File: src/rtl/imm_extend_pipe_if.sv
// -----------------------------------------------------------------------------
// imm_extend_pipe_if
// Handshake bundle between decode (producer), the immediate-extension unit and
// the ALU/PC-target operand muxes (consumer).
//
// Signals:
//   in_valid        producer offers an immediate this cycle
//   in_ready        extension unit can accept an immediate this cycle
//   ExtMode         3-bit extension mode
//   immediate       raw IN_W-bit immediate field
//   in_tag          sideband tag travelling with the immediate
//   out_valid       ExtendImmediate/out_tag/illegal_mode hold a valid result
//   out_ready       consumer takes the result this cycle
//   ExtendImmediate OUT_W-bit extended value
//   out_tag         tag that travels with the result
//   illegal_mode    result came from an unsupported ExtMode
//
// Modports:
//   slave  - the extension unit
//   master - the environment around it (producer and consumer side)
// -----------------------------------------------------------------------------
interface imm_extend_pipe_if #(
  parameter int IN_W  = 16,
  parameter int OUT_W = 32,
  parameter int TAG_W = 5
) ();
  logic             in_valid;
  logic             in_ready;
  logic [2:0]       ExtMode;
  logic [IN_W-1:0]  immediate;
  logic [TAG_W-1:0] in_tag;
  logic             out_valid;
  logic             out_ready;
  logic [OUT_W-1:0] ExtendImmediate;
  logic [TAG_W-1:0] out_tag;
  logic             illegal_mode;

  modport slave (
    input  in_valid, ExtMode, immediate, in_tag, out_ready,
    output in_ready, out_valid, ExtendImmediate, out_tag, illegal_mode
  );

  modport master (
    output in_valid, ExtMode, immediate, in_tag, out_ready,
    input  in_ready, out_valid, ExtendImmediate, out_tag, illegal_mode
  );
endinterface

File: src/rtl/imm_extend_pipe.sv
// -----------------------------------------------------------------------------
// imm_extend_pipe
// Pipelined immediate-extension unit for the multi-cycle MIPS datapath.
// Widens an IN_W-bit immediate to OUT_W bits (zero / sign / upper / branch
// offset) and presents it behind a valid/ready handshake. A one-entry skid
// buffer sits beside the output register so consumer stalls never drop or
// duplicate a result; in_ready is registered and never depends on out_ready
// combinationally.
//
// Ports:
//   CLK    rising-edge clock
//   Reset  synchronous, active-high reset
//   bus    imm_extend_pipe_if.slave (handshake, immediate, tag, result)
//
// Mode encodings (ExtMode):
//   000 zero, 001 sign, 010 upper (imm << OUT_W-IN_W),
//   011 branch (sign-extend then << 2), 1xx illegal (result 0, flag set)
// -----------------------------------------------------------------------------
module imm_extend_pipe #(
  parameter int IN_W  = 16,
  parameter int OUT_W = 32,
  parameter int TAG_W = 5
) (
  input  logic              CLK,
  input  logic              Reset,
  imm_extend_pipe_if.slave  bus
);

  function automatic logic [OUT_W-1:0] extend_imm(input logic [2:0]      mode,
                                                  input logic [IN_W-1:0] imm);
    logic [OUT_W-1:0] sx;
    sx = {{(OUT_W-IN_W){imm[IN_W-1]}}, imm};
    case (mode)
      3'b000:  return {{(OUT_W-IN_W){1'b0}}, imm};
      3'b001:  return sx;
      3'b010:  return {imm, {(OUT_W-IN_W){1'b0}}};
      // Top two bits of the sign-extended value fall off the end.
      3'b011:  return {sx[OUT_W-3:0], 2'b00};
      default: return '0;
    endcase
  endfunction

  function automatic logic mode_illegal(input logic [2:0] mode);
    return mode[2];
  endfunction

  // Stage p0: combinational extension of the offered immediate
  logic [OUT_W-1:0] w_ext_p0;
  logic             w_ill_p0;
  logic             w_acc_p0;
  logic             w_out_free;

  // Stage p1: output register and skid buffer
  logic             r_in_ready;
  logic             r_out_vld_p1;
  logic [OUT_W-1:0] r_out_data_p1;
  logic [TAG_W-1:0] r_out_tag_p1;
  logic             r_out_ill_p1;
  logic             r_skid_vld_p1;
  logic [OUT_W-1:0] r_skid_data_p1;
  logic [TAG_W-1:0] r_skid_tag_p1;
  logic             r_skid_ill_p1;

  logic             w_out_vld_nxt;
  logic [OUT_W-1:0] w_out_data_nxt;
  logic [TAG_W-1:0] w_out_tag_nxt;
  logic             w_out_ill_nxt;
  logic             w_skid_vld_nxt;
  logic [OUT_W-1:0] w_skid_data_nxt;
  logic [TAG_W-1:0] w_skid_tag_nxt;
  logic             w_skid_ill_nxt;

  assign w_ext_p0   = extend_imm(bus.ExtMode, bus.immediate);
  assign w_ill_p0   = mode_illegal(bus.ExtMode);
  assign w_acc_p0   = bus.in_valid && r_in_ready;
  assign w_out_free = !r_out_vld_p1 || bus.out_ready;

  always_comb begin
    w_out_vld_nxt   = r_out_vld_p1;
    w_out_data_nxt  = r_out_data_p1;
    w_out_tag_nxt   = r_out_tag_p1;
    w_out_ill_nxt   = r_out_ill_p1;
    w_skid_vld_nxt  = r_skid_vld_p1;
    w_skid_data_nxt = r_skid_data_p1;
    w_skid_tag_nxt  = r_skid_tag_p1;
    w_skid_ill_nxt  = r_skid_ill_p1;

    if (w_out_free) begin
      if (r_skid_vld_p1) begin
        // Older skid entry goes out first; a concurrent accept refills the skid.
        w_out_vld_nxt  = 1'b1;
        w_out_data_nxt = r_skid_data_p1;
        w_out_tag_nxt  = r_skid_tag_p1;
        w_out_ill_nxt  = r_skid_ill_p1;
        w_skid_vld_nxt = w_acc_p0;
        if (w_acc_p0) begin
          w_skid_data_nxt = w_ext_p0;
          w_skid_tag_nxt  = bus.in_tag;
          w_skid_ill_nxt  = w_ill_p0;
        end
      end else begin
        // Empty output keeps its last payload; only valid drops.
        w_out_vld_nxt = w_acc_p0;
        if (w_acc_p0) begin
          w_out_data_nxt = w_ext_p0;
          w_out_tag_nxt  = bus.in_tag;
          w_out_ill_nxt  = w_ill_p0;
        end
      end
    end else if (w_acc_p0) begin
      w_skid_vld_nxt  = 1'b1;
      w_skid_data_nxt = w_ext_p0;
      w_skid_tag_nxt  = bus.in_tag;
      w_skid_ill_nxt  = w_ill_p0;
    end
  end

  always_ff @(posedge CLK) begin
    if (Reset) begin
      r_in_ready    <= 1'b1;
      r_out_vld_p1  <= 1'b0;
      r_out_data_p1 <= '0;
      r_out_tag_p1  <= '0;
      r_out_ill_p1  <= 1'b0;
      r_skid_vld_p1 <= 1'b0;
    end else begin
      // Registered ready: open exactly when the skid will be empty.
      r_in_ready    <= !w_skid_vld_nxt;
      r_out_vld_p1  <= w_out_vld_nxt;
      r_out_data_p1 <= w_out_data_nxt;
      r_out_tag_p1  <= w_out_tag_nxt;
      r_out_ill_p1  <= w_out_ill_nxt;
      r_skid_vld_p1 <= w_skid_vld_nxt;
    end
  end

  // Skid payload is qualified by r_skid_vld_p1, so it needs no reset.
  always_ff @(posedge CLK) begin
    r_skid_data_p1 <= w_skid_data_nxt;
    r_skid_tag_p1  <= w_skid_tag_nxt;
    r_skid_ill_p1  <= w_skid_ill_nxt;
  end

  assign bus.in_ready        = r_in_ready;
  assign bus.out_valid       = r_out_vld_p1;
  assign bus.ExtendImmediate = r_out_data_p1;
  assign bus.out_tag         = r_out_tag_p1;
  assign bus.illegal_mode    = r_out_ill_p1;

endmodule

File: src/flat_wrapper.sv
// flat-port wrapper written by rule: the top's interface ports become plain ports
module imm_extend_pipe_flat 
#(
  parameter int IN_W  = 16,
  parameter int OUT_W = 32,
  parameter int TAG_W = 5
)
  (CLK, Reset, bus_in_valid, bus_ExtMode, bus_immediate, bus_in_tag, bus_out_ready, bus_in_ready, bus_out_valid, bus_ExtendImmediate, bus_out_tag, bus_illegal_mode);
  imm_extend_pipe_if #(.IN_W(IN_W), .OUT_W(OUT_W), .TAG_W(TAG_W)) bus_i ();
  input  logic CLK;
  input  logic Reset;
  input wire logic [$bits(bus_i.in_valid)-1:0] bus_in_valid;
  input wire logic [$bits(bus_i.ExtMode)-1:0] bus_ExtMode;
  input wire logic [$bits(bus_i.immediate)-1:0] bus_immediate;
  input wire logic [$bits(bus_i.in_tag)-1:0] bus_in_tag;
  input wire logic [$bits(bus_i.out_ready)-1:0] bus_out_ready;
  output wire logic [$bits(bus_i.in_ready)-1:0] bus_in_ready;
  output wire logic [$bits(bus_i.out_valid)-1:0] bus_out_valid;
  output wire logic [$bits(bus_i.ExtendImmediate)-1:0] bus_ExtendImmediate;
  output wire logic [$bits(bus_i.out_tag)-1:0] bus_out_tag;
  output wire logic [$bits(bus_i.illegal_mode)-1:0] bus_illegal_mode;
  assign bus_i.in_valid = bus_in_valid;
  assign bus_i.ExtMode = bus_ExtMode;
  assign bus_i.immediate = bus_immediate;
  assign bus_i.in_tag = bus_in_tag;
  assign bus_i.out_ready = bus_out_ready;
  assign bus_in_ready = bus_i.in_ready;
  assign bus_out_valid = bus_i.out_valid;
  assign bus_ExtendImmediate = bus_i.ExtendImmediate;
  assign bus_out_tag = bus_i.out_tag;
  assign bus_illegal_mode = bus_i.illegal_mode;
  imm_extend_pipe #(.IN_W(IN_W), .OUT_W(OUT_W), .TAG_W(TAG_W)) u_core (.CLK(CLK), .Reset(Reset), .bus(bus_i));
endmodule
File: config.mk
export PLATFORM = asap7
export DESIGN_NAME = imm_extend_pipe_flat
export DESIGN_NICKNAME = d
export VERILOG_FILES = /design/src/rtl/imm_extend_pipe_if.sv /design/src/rtl/imm_extend_pipe.sv /design/src/flat_wrapper.sv
export SDC_FILE = /design/constraint.sdc
export NUM_CORES = 1
export LEC_CHECK = 0
export BUFFER_PORTS_ARGS = -buffer_cell BUFx2_ASAP7_75t_R
export CORE_MARGIN = 1.2
export CORE_UTILIZATION = 53
export CORNER = TC
export DETAILED_ROUTE_END_ITERATION = 10
export PLACE_DENSITY = 0.76
export SYNTH_ARGS = -nofsm -noshare
export SYNTH_HDL_FRONTEND = slang
export SYNTH_SLANG_ARGS = --single-unit
File: constraint.sdc
# times in ps, capacitances in fF
create_clock -name CLK -period 250 [get_ports CLK]
set_input_delay 62.5 -clock CLK [delete_from_list [all_inputs] [get_ports CLK]]
set_output_delay 62.5 -clock CLK [all_outputs]
set_load 0.5 [all_outputs]
==> results of run 1 <==
## per-stage QoR
stage	instances	cell area, µm²	worst slack, ps
2_1_floorplan	446	57.8	23.6
3_3_place_gp	573	64.0	-5.32
3_5_place_dp	573	64.0	-7.44
4_1_cts	589	66.4	8.64
5_1_grt	591	66.5	0.547
6_report	591	66.5	7.46
## worst paths after layout
| path | to | slack, ps | cells past startpoint |
|---|---|---|---|
| min reg2reg | u_core.r_skid_data_p1[8] | 49 | 1 |
| max | u_core.r_skid_data_p1[25] | 7 | 5 |
| max reg2reg | u_core.r_skid_data_p1[25] | 7 | 5 |
| min | u_core.r_skid_tag_p1[0] | 11 | 2 |
## logic make-up (layout without fill, tap and decap cells)
kind of cell,count (synthesis),in the layout,synth area share
compound gates,205,205,0.392
buf+inv,99,168,0.108
flops,79,79,0.398
simple gates,63,63,0.101
## sequential cells by signal (all words and copies together), names as in the netlist
register,count
u_core.r_skid_vld_p1,1
u_core.bus.illegal_mode,1
u_core.bus.out_tag,5
u_core.bus.ExtendImmediate,32
u_core.r_skid_tag_p1,5
u_core.r_skid_ill_p1,1
u_core.bus.out_valid,1
u_core.bus.in_ready,1
u_core.r_skid_data_p1,32
## area by class of cell
class / instances / share of cell area
Inverter: 58 / 0.0394
Tap cell: 76 / 0.0333
Timing Repair Buffer: 94 / 0.117
Clock inverter: 1 / 0.00110
Clock buffer: 15 / 0.0340
Sequential cell: 79 / 0.346
Multi-Input combinational cell: 268 / 0.429
## cell usage after synthesis, drive strengths merged
library cell   n  area, µm²
AND3          12       1.05
AO21          81       7.09
DFFHQN        79       23.0
NOR2          14       1.40
AOI22         15       2.19
INV           58       2.62
AO22          12       1.57
AND2           5      0.437
NAND2         14       1.40
OA211         24       2.80
OAI21         15       1.75
AOI221         1      0.204
AOI211        11       1.92
AOI21         31       3.62
OA21          15       1.53
OR3           17       1.49
BUF           41       3.63
OR2            1     0.0875
## per-layer routing
metal / vias up / track usage / part of all wire
M1: 1668 / - / -
M2: 2190 / 0.185 / 0.39
M3: 256 / 0.159 / 0.47
M4: 56 / 0.0209 / 0.089
M5: 0 / 0.0372 / 0.050
M6: 0 / 0 / 0
M7: - / 0 / 0
## repair_timing
item,CTS,global route
endpoints found under the setup margin,0,1
setup buffers,0,2
hold endpoints to repair,0,0
## worst max-delay path, cell delays in order (launching register included)
cell      delay (ps)
DFFHQNx1          66
NOR2x1            27
NOR2x2            20
OR2x2             52
BUFx3             40
AO21x1            22
## power by group through the flow
stage	sequential, mW	combinational (mW)	clock [mW]
4_1_cts	0.498	0.216	0.308
2_1_floorplan	0.511	0.169	0
3_5_place_dp	0.515	0.215	0
6_report	0.497	0.216	0.306
3_3_place_gp	0.514	0.213	0
5_1_grt	0.501	0.229	0.318
==> metrics.md, run 1 <==
| Metric | Value |
|---|---|
| Outcome | completed |
| Overall power | 1.02 mW |
| Final Wtd Congestion | 0.537 |
| Hold_ws | between 10 and 15 ps |
| M3 WL | 512 µm |
| Crit path launch type | flop |
| Core box area | 106 µm² |
| Clock share of power | 0.300 |
| P_sw | 0.273 mW |
| Comb pwr share | 0.212 |
| Max-slew violations | 0 |
| Vias | 4170 |
| Clk pin slew, worst setup/hold paths | 41 ps |
| IO Count | 68 |
| Clock Latency Late Sink | 67 ps |
| Initial core utilization | 0.544 |
| Yosys reg bits | 79 |
| Min Tclk post-route | between 200 and 250 ps |
| Register area share after synthesis | 0.398 |
| Share of cells above drive strength 1 | 0.322 |
| Area growth syn-to-layout | 15.1% |
| TritonCTS clock tree | done |
| DRC | 0 |
| Die area | between 150 and 200 µm² |
| Die height | between 10 and 15 µm |
| Switching Share | 0.268 |
| Clock Skews | around 6.2 ps |
| Largest net degree at the start of global routing | 41 |
| Min-delay src | bus_in_tag[0] |
| Final WL | ~1100 µm |
| Arrival time worst endpoint | 296 ps |
| M4 routed WL | approximately 97 µm |
| Avg WL per Cell | between 1.5 and 2 µm |
| Most frequent cells in the layout | 80 x AO21x1, 78 x DFFHQNx1, 76 x BUFx2 |
| Power Dens Cells | 15300 nW/µm² |
| Multi-input logic area | between 20 and 30 µm² |
| Worst path required time | 304 ps |
| Hold Buf Count CTS | 0 |
| Gr usage total | 0.0819 |
| Relative slew slack | 0.734 |
| Post-Syn Area | around 58 µm² |
| Leakage | ~56 nW |
| Post-DP HPWL | approximately 800 µm |
| Syn Area/Cell | 0.130 µm² |
| Synth Warn # | 1 |
| Die width | 12.8 µm |
| CP startpoint | u_core.bus.out_valid |
| Worst hold path class | primary input to flop |
| Fmax | a little over 4 GHz |
| Vias in the first global route | 3972 |
| N_diodes | 0 |
| Final-layout fill cell count | 570 |
| Post-synthesis cell type count | 26 |
| Worst slew pin tran | 85.0 ps |
| Setup violators final | 0 |
| Iter 0 DRT Violations | 95 |
| Antenna viol nets, final | 0 |
| RSZ-0062 raised after global routing | no |
| Register area | approximately 23 µm² |
| Post_cts resized | 0 |
| Clock root cell | BUFx2 |
| H-tree depth | 3 |
| Post-Syn Nets | 474 |
| Num CTS Buffers | 9 |
| Setup TNS | 0 ps |
| Max Cap Viol | 0 |
| Vias/cell | approximately 7.1 |
| NumNets Final | 538 |
| CTS Buffer Depth | 2 |
| Kind of critical path | flop to flop |
| Grt total ovfl | 0 |
| Drt pass-1 iters | 2 |
| M2 wire length | 430 µm |
| Most common cell after layout, fill and taps aside | AO21x1 |
| I/O Buffers | 67 |
| Worst r2r src | u_core.bus.out_valid |
| Num Clock Sinks | 79 |
| Endpoints failing hold | 0 |
| CP max FO | 20 |
| Critical Path End Type | flop |
| P_int | 0.746 mW |
| Sequential power share | 0.488 |
| Site Rows | 38 |
| Global-route wire length before repair | 1790 µm |
| Final worst path period share | 0.970 |
| Max VDD drop | just under 0.007 V |
| Post-Synthesis Cells | approximately 450 |
| Finished Core Util | 0.626 |
Note: power is estimated with default switching activity, not from simulation.
==> run 2: changes to the inputs <==
- PLACE_DENSITY: 0.76 -> 0.83
==> metrics.md, run 2 (synthesized netlist as in run 1, its figures left out) <==
| Metric | Value |
|---|---|
| Vias in the first global route | 3883 (-2.2%) |
| Worst path cell trace | BUFx6f, AO21x2, BUFx6f, AO21x1, AOI21x1 |
| Clk pin slew, worst setup/hold paths | 39 ps (-2 ps) |
| Setup violators final | 0 (unchanged) |
| Most frequent cells in the layout | 80 x AO21x1, 78 x BUFx2, 78 x DFFHQNx1 |
| Gr usage total | 0.0817 (-0.000204) |
| Setup TNS | 0 ps (unchanged) |
| M4 routed WL | 99 µm (+2.1%) |
| Clock Latency Late Sink | 66 ps (about the same) |
| CP max FO | 26 (+30%) |
| Crit-path slowest cell | DFFHQNx2 |
| Vias | 4181 (+0.26%) |
| Die area | 165 µm² (unchanged) |
| Antenna viol nets, final | 0 (unchanged) |
| Fmax | 4.15 GHz (+0.66%) |
| Num Clock Sinks | 79 (unchanged) |
| Area growth syn-to-layout | 13.9% |
| Worst hold path class | primary input to flop |
| Outcome | completed |
| Avg WL per Cell | 1.85 µm (about the same) |
| Grt total ovfl | 0 (unchanged) |
| Post-DP Area | 64.2 µm² (+0.23%) |
| Kind of critical path | flop to flop |
| Initial core utilization | 0.544 (unchanged) |
| Max VDD drop | 0.00486 V (-28%) |
| Iter 0 DRT Violations | 90 (-5.3%) |
| Share of cells above drive strength 1 | 0.324 (+0.00131) |
| H-tree depth | 3 (unchanged) |
| Min-delay src | bus_in_tag[2] |
| Worst path required time | 302 ps (-2 ps) |
| CP startpoint | u_core.r_skid_vld_p1 |
| Final worst path period share | 0.964 (-0.00639) |
| Clock root cell | BUFx2 |
| Endpoints failing hold | 0 (unchanged) |
| M2 wire length | 414 µm (-3.7%) |
| Leakage | 55.1 nW (-2.1%) |
| Power Dens Cells | 14000 nW/µm² (-8.8%) |
| Relative slew slack | 0.740 (+0.00581) |
| Num CTS Buffers | 9 (unchanged) |
| TritonCTS clock tree | done |
| Clock Skews | 6.51 ps (+0.264 ps) |
| Final instance area | 65.9 µm² (-0.99%) |
| Overall power | 0.920 mW (-9.7%) |
| I/O Buffers | 67 (unchanged) |
| RSZ-0062 raised after global routing | no |
| DRC | 0 (unchanged) |
| Global-route wire length before repair | 1790 µm (+0.11%) |
| CTS Buffer Depth | 2 (unchanged) |
| Min Tclk post-route | 241 ps (-1.60 ps) |
| CP max stage delay | 76 ps (+10 ps) |
| Vias/cell | 7.06 (about the same) |
| Final Wtd Congestion | 0.547 (+2.0%) |
| Final WL | 1100 µm (about the same) |
| Site Rows | 38 (unchanged) |
| N_diodes | 0 (unchanged) |
| Critical Path End Type | flop |
| Die height | 12.8 µm (unchanged) |
| Worst r2r src | u_core.r_skid_vld_p1 |
| Arrival time worst endpoint | 293 ps (-3 ps) |
| Core box area | 106 µm² (unchanged) |
| Post-DP HPWL | 828 µm (+3.8%) |
| Most common cell after layout, fill and taps aside | AO21x1 |
| Max Cap Viol | 0 (unchanged) |
| CP dominant cell by count | BUFx6f |
| Worst slew pin tran | 83.2 ps (-1.86 ps) |
| Max-slew violations | 0 (unchanged) |
| Crit path launch type | flop |
| M3 WL | 527 µm (+2.9%) |
| Final-layout fill cell count | 554 (-2.8%) |
| IO Count | 68 (unchanged) |
| Largest net degree at the start of global routing | 27 (-34%) |
| Drt pass-1 iters | 4 (+2) |
| Die width | 12.8 µm (unchanged) |
| NumNets Final | 539 (+0.19%) |
| Highest routed metal layer | M5 |
-- run 2: layer usage --
metal,track usage,up-vias
M1,-,1670
M2,0.188,2191
M3,0.157,264
M4,0.0231,56
M5,0.0322,0
M6,0,0
M7,0,-
-- run 2: timing repair --
action / in CTS / in global routing
setup endpoints to repair: 0 / 12
hold buffers: 0 / 0
gates resized for setup: 0 / 2
setup buffers: 0 / 2
-- run 2: layout make-up --
| cell class | instances | area [µm²] | share of cell area |
|---|---|---|---|
| Clock inverter | 2 | 0.146 | 0.00221 |
| Sequential cell | 79 | 23.1 | 0.350 |
| Clock buffer | 14 | 1.24 | 0.0188 |
| Timing Repair Buffer | 95 | 7.98 | 0.121 |
| Tap cell | 76 | 2.22 | 0.0336 |
| Inverter | 58 | 2.62 | 0.0398 |
| Multi-Input combinational cell | 268 | 28.6 | 0.435 |
-- run 2: report_power, final --
part	switching, mW	leakage [nW]	internal, mW
logic	0.108	35.8	0.111
clock network	0.126	1.48	0.0781
registers	0.0345	17.9	0.463
-- run 2: final timing paths --
check                                                 endpoint  slack (ps)  cells after the start
worst max-delay path            u_core.bus.ExtendImmediate[10]           9                      5
worst min-delay path                   u_core.r_skid_tag_p1[2]          13                      2
worst max register to register  u_core.bus.ExtendImmediate[10]           9                      5
worst min register to register       u_core.r_skid_data_p1[12]          49                      1
-- run 2: worst max-delay path, delay by kind of cell, from the launching register on --
kind / cells / cell delay (ps)
flip-flops: 1 / 76
buffers and inverters: 2 / 64
AO/OA/AOI/OAI: 3 / 82
-- run 2: per-stage QoR --
step / utilization / setup WS [ps] / hold slack (ps) / instances
floorplan: - / 23.6 / 49.3 / 446
global placement: 0.603 / -2.49 / 50.2 / 574
detailed placement: 0.603 / -5.67 / 51.1 / 574
CTS: 0.616 / 6.27 / 11.0 / 590
global route: 0.619 / 0.946 / 6.85 / 592
finish: 0.619 / 9.05 / 13.0 / 592
==> run 3: changes to the inputs <==
- CAP_MARGIN: default -> 20
- CORE_ASPECT_RATIO: default -> 1.5
- CORE_UTILIZATION: 53 -> 55
- PLACE_DENSITY: 0.83 -> 0.86
==> metrics.md, run 3 (synthesized netlist as in run 1, its figures left out) <==
| Metric | Value |
|---|---|
| Avg WL per Cell | 1.78 µm (-4.0%) |
| Max-slew violations | 0 (unchanged) |
| Grt total ovfl | 0 (unchanged) |
| Die width | 10.8 µm (-16%) |
| Routing usage on M4 | 0.0253 (+0.00222) |
| Gr usage total | 0.0840 (+0.00229) |
| DRC | 0 (unchanged) |
| Crit path launch type | flop |
| Final instance count without filler cells | 601 (+1.5%) |
| Clock Skews | 3.78 ps (-2.73 ps) |
| IO Count | 68 (unchanged) |
| TritonCTS clock tree | done |
| Hold_ws | 19.1 ps (+6.07 ps) |
| Max VDD drop | 0.00559 V (+15%) |
| GR Layer Usage M3 | 0.176 (+0.0198) |
| Die height | 15.0 µm (+16%) |
| Worst setup endpoint | u_core.bus.ExtendImmediate[20] |
| Die area | 161 µm² (-2.4%) |
| Endpoints failing hold | 0 (unchanged) |
| CTS Buffer Depth | 2 (unchanged) |
| Register area | 23.1 µm² (unchanged) |
| M2 Track Usage GR | 0.168 (-0.0205) |
| Vias in the first global route | 3945 (+1.6%) |
| Clk pin slew, worst setup/hold paths | 25 ps (-14 ps) |
| Setup violators final | 0 (unchanged) |
| Most frequent cells in the layout | 80 x AO21x1, 78 x DFFHQNx1, 68 x BUFx2 |
| Min Tclk post-route | 244 ps (+2.97 ps) |
| Final-layout fill cell count | 506 (-8.7%) |
| CP startpoint | u_core.r_skid_vld_p1 |
| Final WL | 1070 µm (-2.6%) |
| Multi-input logic area | 28.6 µm² (unchanged) |
| Top Usage Layer GRT | M3 |
| Setup TNS | 0 ps (unchanged) |
| Area growth syn-to-layout | 16.0% |
| Worst path required time | 301 ps (about the same) |
| Final worst path period share | 0.976 (+0.0119) |
| Finished Core Util | 0.664 (+0.0443) |
| NumNets Final | 534 (-0.93%) |
| Relative slew slack | 0.739 (-0.00101) |
| Hold Buf Count CTS | 0 (unchanged) |
| N_diodes | 0 (unchanged) |
| Fmax | 4.10 GHz (-1.2%) |
| Most common cell after layout, fill and taps aside | AO21x1 |
| Critical Path End Type | flop |
| Share of cells above drive strength 1 | 0.319 (-0.00466) |
| H-tree depth | 3 (unchanged) |
| Arrival time worst endpoint | 295 ps (+2 ps) |
| Final Wtd Congestion | 0.533 (-2.6%) |
| Internal reg-to-reg setup slack | 6 ps (-3 ps) |
| Vias | 4056 (-3.0%) |
| Antenna viol nets, final | 0 (unchanged) |
| Global-route wire length before repair | 1780 µm (-0.73%) |
| Largest net degree at the start of global routing | 34 (+26%) |
| Site Rows | 45 (+18%) |
| CP max FO | 33 (+27%) |
| R2R cell count | 5 (unchanged) |
| Iter 0 DRT Violations | 84 (-6.7%) |
| Worst slew pin tran | 83.5 ps (+0.322 ps) |
| RR Endpoint | u_core.bus.ExtendImmediate[20] |
| Max Cap Viol | 0 (unchanged) |
| Power Dens Cells | 15800 nW/µm² (+13%) |
| Outcome | completed |
| RSZ-0062 raised after global routing | no |
| Clock Latency Late Sink | 63 ps (-3 ps) |
| Clock root cell | BUFx4 |
| Vias/cell | 6.75 (-4.4%) |
| Drt pass-1 iters | 4 (unchanged) |
| Leakage | 56.6 nW (+2.6%) |
| Core box area | 101 µm² (-5.0%) |
| Post-CTS Setup Inserts | 0 (unchanged) |
| Initial core utilization | 0.572 (+0.0287) |
| Num Clock Sinks | 79 (unchanged) |
| Num CTS Buffers | 9 (unchanged) |
| Placed cells | 585 (+1.9%) |
| Worst r2r src | u_core.r_skid_vld_p1 |
| Post-DP HPWL | 832 µm (+0.42%) |
| Kind of critical path | flop to flop |
| Worst hold path class | primary input to flop |
| I/O Buffers | 67 (unchanged) |
==> run 3: changes by cell type in the layout (fill, tap and decap cells not counted), sizes merged <==
cell	before	now
INV	60	59
BUF	109	105
==> run 3: area by class of cell <==
| type | instances | area share |
|---|---|---|
| multi-input cells | 268 | 0.427 |
| repair buffers | 90 | 0.111 |
| flip-flops and latches | 79 | 0.344 |
| clock buffers | 15 | 0.0391 |
| clock inverters | 1 | 0.00109 |
| inverters | 58 | 0.0391 |
| well taps | 90 | 0.0391 |
==> run 3: worst max-delay path: stages (launching register included) <==
cell and delay [ps]:
DFFHQNx2 76, BUFx10 40, NAND2x2 36, AO21x1 24
OA211x2 26, OA21x2 20
==> run 3: per-layer routing <==
metal  wire length (µm)  share of wire  up-vias
M4                   93          0.087       45
M6                    0              0        0
M1                    -              -     1660
M2                  371           0.35     2134
M5                   55          0.051        0
M7                    0              0        -
M3                  548           0.51      217
==> run 3: per-stage QoR <==
stage                     power, mW  cell area, µm²  setup WS (ps)
after floorplan               0.680            57.8           23.6
after global placement        0.724            64.2          -10.0
after detailed placement      0.730            64.2          -16.9
after CTS                      1.06            66.9           6.63
after global routing           1.09            67.1          0.773
final                          1.06            67.1           6.09
==> run 3: timing repair <==
item,4_1_cts,5_1_grt
hold endpoints to repair,0,0
resized for setup,1,2
pin swaps,0,1
endpoints found under the setup margin,8,14
==> run 3: where the power goes <==
| part | total, mW | switching [mW] | internal (mW) | leakage [nW] |
|---|---|---|---|---|
| sequential | 0.500 | 0.0354 | 0.464 | 17.9 |
| combinational | 0.215 | 0.107 | 0.108 | 34.9 |
| clock | 0.345 | 0.132 | 0.213 | 3.81 |
| total | 1.06 | 0.274 | 0.785 | 56.6 |
==> run 3: worst min path at each step <==
stage	from	end	slack, ps	cells past startpoint
floorplan	u_core.r_skid_data_p1[10]	u_core.r_skid_data_p1[10]	49	1
global placement	u_core.r_skid_data_p1[8]	u_core.r_skid_data_p1[8]	50	1
detailed placement	u_core.r_skid_data_p1[16]	u_core.r_skid_data_p1[16]	51	1
CTS	Reset	u_core.r_skid_vld_p1	18	2
global route	bus_in_tag[2]	u_core.r_skid_tag_p1[2]	15	2
finish	bus_in_tag[2]	u_core.r_skid_tag_p1[2]	19	2
